### config.mk
export PLATFORM = asap7
export DESIGN_NAME = stopwatch_bcd
export DESIGN_NICKNAME = d
export VERILOG_FILES = /design/src/rtl/clock_pkg.sv /design/src/rtl/bcd_digit_cnt.sv /design/src/rtl/stopwatch_bcd.sv
export SDC_FILE = /design/constraint.sdc
export NUM_CORES = 1
export LEC_CHECK = 0
export BUFFER_PORTS_ARGS = -buffer_cell BUFx2_ASAP7_75t_R
export CORE_MARGIN = 2
export CORE_UTILIZATION = 30
export CORNER = WC
export CTS_BUF_LIST = BUFx4_ASAP7_75t_R
export DETAILED_ROUTE_END_ITERATION = 12
export GPL_TIMING_DRIVEN = 1
export MAX_ROUTING_LAYER = M5
export PLACE_DENSITY = 0.5
export SETUP_SLACK_MARGIN = 50.0
export SYNTH_ARGS = -nofsm -noshare
export SYNTH_HDL_FRONTEND = slang
export SYNTH_SLANG_ARGS = --single-unit
### constraint.sdc
# times in ps, capacitances in fF
create_clock -name CLK -period 540 [get_ports CLK]
set_input_delay 81 -clock CLK [delete_from_list [all_inputs] [get_ports CLK]]
set_output_delay 81 -clock CLK [all_outputs]
set_load 2 [all_outputs]
### src/rtl/clock_pkg.sv
// Shared types for the BCD stopwatch time base.
// Digit type, run-state encoding and digit moduli.
package clock_pkg;

  typedef logic [3:0] bcd_t;

  typedef enum logic [1:0] {
    IDLE  = 2'd0,
    RUN   = 2'd1,
    PAUSE = 2'd2
  } state_t;

  localparam int DEC_MOD = 10;
  localparam int SEX_MOD = 6;

endpackage

### src/rtl/bcd_digit_cnt.sv
// One BCD digit counter with clear priority over increment.
// Carry is combinational: asserted when incrementing from MAXV.
module bcd_digit_cnt
  import clock_pkg::*;
#(
  parameter int MOD  = DEC_MOD,
  parameter int MAXV = MOD - 1
) (
  input  logic CLK,
  input  logic RST_N,
  input  logic inc_i,
  input  logic clr_i,
  output bcd_t value_o,
  output logic carry_o
);

  localparam bcd_t MAXB =
    bcd_t'((MAXV < MOD) ? MAXV : MOD - 1);

  bcd_t val_q, val_d;

  // next value: clear, wrap at MAXB, or step
  always_comb begin
    val_d = val_q;
    if (clr_i) begin
      val_d = '0;
    end else if (inc_i) begin
      val_d = (val_q == MAXB) ? '0 : val_q + 4'd1;
    end
  end

  // digit register
  always_ff @(posedge CLK or negedge RST_N) begin
    if (!RST_N) val_q <= '0;
    else        val_q <= val_d;
  end

  assign value_o = val_q;
  assign carry_o = inc_i && (val_q == MAXB);

endmodule

### src/rtl/stopwatch_bcd.sv
// MM:SS.CC stopwatch: run/pause FSM, BCD digit chain, overflow flag.
// Optional lap freeze of the display when STOPWATCH_LAP_EN is defined.
module stopwatch_bcd
  import clock_pkg::*;
#(
  parameter int MIN_MAX = 59
) (
  input  logic CLK,
  input  logic RST_N,
  input  logic EN10MS,
  input  logic START,
  input  logic CLR,
  input  logic LAP,
  output bcd_t CS0,
  output bcd_t CS1,
  output bcd_t SEC0,
  output bcd_t SEC1,
  output bcd_t MIN0,
  output bcd_t MIN1,
  output logic RUNNING,
  output logic OVF,
  output logic LAP_ACT
);

  localparam bcd_t MMAX1 = bcd_t'(MIN_MAX / 10);
  localparam bcd_t MMAX0 = bcd_t'(MIN_MAX % 10);

  state_t state_q, state_d;
  logic   clr_acc;
  logic   tick;
  logic   wrap;
  logic   clr_all;
  logic   ovf_q, ovf_d;

  bcd_t c0, c1, s0, s1, m0, m1;
  logic c0_cy, c1_cy, s0_cy, s1_cy, m0_cy, m1_cy;
  logic [23:0] live;

  // run/pause/clear decisions; CLR only honoured outside RUN
  always_comb begin
    state_d = state_q;
    clr_acc = 1'b0;
    unique case (state_q)
      IDLE, PAUSE: begin
        if (CLR) begin
          clr_acc = 1'b1;
          state_d = IDLE;
        end else if (START) begin
          state_d = RUN;
        end
      end
      RUN: begin
        if (START) state_d = PAUSE;
      end
      default: state_d = IDLE;
    endcase
  end

  // state register
  always_ff @(posedge CLK or negedge RST_N) begin
    if (!RST_N) state_q <= IDLE;
    else        state_q <= state_d;
  end

  assign tick = (state_q == RUN) && EN10MS;

  assign wrap = tick &&
    (c0 == 4'd9) && (c1 == 4'd9) &&
    (s0 == 4'd9) && (s1 == 4'd5) &&
    (m0 == MMAX0) && (m1 == MMAX1);

  assign clr_all = clr_acc | wrap;

  bcd_digit_cnt #(.MOD(DEC_MOD)) u_cs0 (
    .CLK(CLK), .RST_N(RST_N),
    .inc_i(tick), .clr_i(clr_all),
    .value_o(c0), .carry_o(c0_cy)
  );

  bcd_digit_cnt #(.MOD(DEC_MOD)) u_cs1 (
    .CLK(CLK), .RST_N(RST_N),
    .inc_i(c0_cy), .clr_i(clr_all),
    .value_o(c1), .carry_o(c1_cy)
  );

  bcd_digit_cnt #(.MOD(DEC_MOD)) u_sec0 (
    .CLK(CLK), .RST_N(RST_N),
    .inc_i(c1_cy), .clr_i(clr_all),
    .value_o(s0), .carry_o(s0_cy)
  );

  bcd_digit_cnt #(.MOD(SEX_MOD)) u_sec1 (
    .CLK(CLK), .RST_N(RST_N),
    .inc_i(s0_cy), .clr_i(clr_all),
    .value_o(s1), .carry_o(s1_cy)
  );

  bcd_digit_cnt #(.MOD(DEC_MOD)) u_min0 (
    .CLK(CLK), .RST_N(RST_N),
    .inc_i(s1_cy), .clr_i(clr_all),
    .value_o(m0), .carry_o(m0_cy)
  );

  bcd_digit_cnt #(.MOD(DEC_MOD)) u_min1 (
    .CLK(CLK), .RST_N(RST_N),
    .inc_i(m0_cy), .clr_i(clr_all),
    .value_o(m1), .carry_o(m1_cy)
  );

  // sticky overflow; a 99-minute rollover also counts as a wrap
  always_comb begin
    ovf_d = ovf_q;
    if (clr_acc)             ovf_d = 1'b0;
    else if (wrap || m1_cy)  ovf_d = 1'b1;
  end

  // overflow register
  always_ff @(posedge CLK or negedge RST_N) begin
    if (!RST_N) ovf_q <= 1'b0;
    else        ovf_q <= ovf_d;
  end

  assign live    = {m1, m0, s1, s0, c1, c0};
  assign RUNNING = (state_q == RUN);
  assign OVF     = ovf_q;

`ifdef STOPWATCH_LAP_EN
  logic        lap_q, lap_d;
  logic [23:0] snap_q, snap_d;

  // lap toggle: freeze only while running, release in RUN or PAUSE
  always_comb begin
    lap_d  = lap_q;
    snap_d = snap_q;
    if (clr_acc) begin
      lap_d  = 1'b0;
      snap_d = '0;
    end else if (LAP) begin
      if (lap_q) begin
        lap_d = 1'b0;
      end else if (state_q == RUN) begin
        lap_d  = 1'b1;
        snap_d = live;
      end
    end
  end

  // lap flag and frozen digits
  always_ff @(posedge CLK or negedge RST_N) begin
    if (!RST_N) begin
      lap_q  <= 1'b0;
      snap_q <= '0;
    end else begin
      lap_q  <= lap_d;
      snap_q <= snap_d;
    end
  end

  assign {MIN1, MIN0, SEC1, SEC0, CS1, CS0} =
    lap_q ? snap_q : live;
  assign LAP_ACT = lap_q;
`else
  logic unused_lap;
  assign unused_lap = LAP;
  assign {MIN1, MIN0, SEC1, SEC0, CS1, CS0} = live;
  assign LAP_ACT = 1'b0;
`endif

endmodule

==> flow_summary.toml <==
[timing]
worst_clock_skew_ps = 4.682
worst_pin_slew_ps = 185.5
rsz0062_at_grt = "false"
fin_crit_ps = 478.1
final.period_utilization_pct = 88.53
relSlewSlack_pct = 42.05
fmax_ghz = 2.092
slew_violations = 0
final-setup-viol-count = 0
setup_tns_ps = 0
hold_violations = 0

[setup_path]
required_ps = 591
crit_buf_inv = 1
crit_type = "reg -> reg"
cp-end-kind = "register"
path_delay_family = "simple AND/OR/NAND/NOR gates"
critPathMaxStageDelay_ps = 108
crit_fanout = 7
cp.arrival_ps = 529
worst_path_max_delay_cell = "DFFASRHQNx1"
crit_chain = "INVx2 -> OR4x1 -> OR3x1 -> OR3x2 -> OR5x1 -> AOI21x1"
cp-start-kind = "register"

[finish]
fin_area_um2 = 30.17
instances_no_fill = 316
post-route-util_pct = 39.19
area_growth_pct = 23.74
finalNetCount = 259
num_antenna_cells = 0
final_layout_size_suffix_gt1_share_pct = 34.92

[clock_tree]
cts_buffers = 3
cts-root-buf = "BUFx4"
worstSkewPairLatency_ps = 79
clkSinkCount = 27
holdBufCountCts = 0
clk_pin_slew_worst_paths_ps = 42
cts_tree = "done"
clk_path_buf_depth = 2
cts_max_level = 1

[power]
peakVddDrop_v = 0.0008335
power-per-cell-area_nw_per_um2 = 2231
pwr-share-seq_pct = 44.0
leakage_nw = 345.9
internal_power_w = 0.00004350
p_sw_share_pct = 34.85
p_clk_share_pct = 36.5
pwr-share-comb_pct = 19.5
switchingPower_w = 0.00002346

[synth]
synth-async-reset-ratio_pct = 100.0
netlist.area_leader.share_pct = 41.99
ys_top_cells_by_count = "27 x DFFASRHQNx1, 27 x INVx1, 20 x AND3x1"
yosysSeqAreaShare_pct = 41.99
syn-instance-count = 188
syn_area_um2 = 24.38
synth_cell_types = 33
synth_top_area_cell = "DFFASRHQNx1"
synth.yosys.warnings = 1
synth_area_leaders = "DFFASRHQNx1 42%, AND3x1 7.2%, AO21x1 6.8%"
synthFlopType = "DFFASRHQNx1"
ys_ff_latch = 27
syn_avg_cell_area_um2 = 0.1297

[route]
wl_per_cell_um = 1.712
firstDrtPassIters = 2
postRouteAntennaNets = 0
drt_iter0_markers = 84
dr_total_vias = 1911
drt-total-wl_um = 541
drc_errors = 0
vias_per_cell = 6.047

[die]
core.rowCount = 32
die_w_um = 13.01
ios = 33
initial_core_util_pct = 31.67
die_area_um2 = 169.4
core_um2 = 76.98
die_h_um = 13.01

[grt]
grt_max_degree = 28
grt_usage_pct = 5.098
grt-ovfl-total = 0
grt_pass1_vias = 1752
grt_pass1_wl_um = 857

[placement]
dp_hpwl_um = 413.2
place_congestion = 0.5989
dp_cells = 307
placed_cell_area_um2 = 29.39
io_buffers = 30

[flow_run]
cap_violations = 0

[outcome]
status = "completed"

[min_path]
hold_path_class = "in -> async"
registers in the layout (all words and copies together), names as in the netlist:
name,count
u_cs1.value_o,4
OVF,1
u_min1.value_o,4
u_sec0.value_o,4
u_min0.value_o,4
state_q,2
u_cs0.value_o,4
u_sec1.value_o,4
power by group through the flow:
stage	Sequential [W]	Clock [W]	Combinational (W)
6_report	0.0000296	0.0000245	0.0000131
5_1_grt	0.0000298	0.0000262	0.0000141
4_1_cts	0.0000297	0.0000253	0.0000133
2_1_floorplan	0.0000305	0	0.00000959
3_5_place_dp	0.0000305	0	0.0000133
3_3_place_gp	0.0000306	0	0.0000132
cells by family after synthesis:
family,after synthesis,synth area share (%)
AOI/OAI and AO/OA,39,16.33
xor gates and xnor gates,4,2.632
buffers and inverters,39,8.612
DFF,27,41.99
other,2,0.3589
and+or+nand+nor,77,30.08
area by class of cell:
cell class                      instances  area (um^2)
Tie cell                               28        1.225
Sequential cell                        27        10.24
Inverter                               33        1.560
Timing Repair Buffer                   40        2.916
Fill cell                             432        46.82
Multi-Input combinational cell        120        11.96
Tap cell                               64        1.866
Clock buffer                            4       0.4082
timing repair:
item,in CTS,in global routing
setup buffers,0,5
gates resized for setup,0,0
setup endpoints to repair,0,1
path summary, 6_finish.rpt:
path                                         from                end  slack [ps]  cells past startpoint
worst min-delay path                        RST_N   u_cs0.value_o[3]          28                      1
max in group asynchronous                   RST_N  u_min1.value_o[1]         471                      1
worst max register to register  u_sec0.value_o[2]                OVF          62                      6
worst max-delay path            u_sec0.value_o[2]                OVF          62                      6
worst min register to register                OVF                OVF          86                      1
min in group CLK                            START         state_q[1]          30                      2
per-layer routing:
layer  track usage (%)  vias to the layer above  share of wire [%]  wire length (um)
M1                   -                      754                  -                 -
M2               8.430                     1059                 40               215
M3               7.920                       77                 49               266
M4               1.428                       21                7.4                40
M5               1.219                        0                3.1                17
M6                   -                        0                  0                 0
M7                   -                        -                  0                 0
per-stage QoR:
step	setup WS, ps	total power [W]	hold slack, ps
finish	61.93	0.00006731	27.94
global route	51.04	0.00007010	27.78
CTS	58.22	0.00006828	28.03
detailed placement	60.29	0.00004381	86.78
global placement	62.56	0.00004376	85.36
floorplan	70.91	0.00004012	52.75
worst reg2reg max path, stage by stage (launching register included):
cell and delay (ps):
DFFASRHQNx1 108, INVx2 28, OR4x1 76, OR3x1 66, OR3x2 75, OR5x1 77
AOI21x1 20
cell usage in the layout, fill, tap and decap left out, types with 2 or more instances in the layout:
| master | netlist | routed |
|---|---|---|
| OA21x2 | 7 | 7 |
| OR5x1 | 3 | 3 |
| OR4x1 | 7 | 7 |
| OR4x2 | 3 | 3 |
| TIEHIx1 | 1 | 27 |
| AND4x1 | 7 | 7 |
| INVx1 | 27 | 27 |
| OA211x2 | 7 | 7 |
| OR2x2 | 2 | 2 |
| INVx2 | 5 | 5 |
| OR3x1 | 9 | 9 |
| AO21x1 | 19 | 19 |
| DFFASRHQNx1 | 27 | 27 |
| AND3x1 | 20 | 20 |
| AOI21x1 | 2 | 2 |
| BUFx4 | 0 | 4 |
| BUFx2 | 3 | 40 |
| NAND2x1 | 7 | 7 |
| AND2x2 | 11 | 11 |
| XNOR2x2 | 4 | 4 |
| NOR2x1 | 3 | 3 |
(Power assumes the default switching activity.)
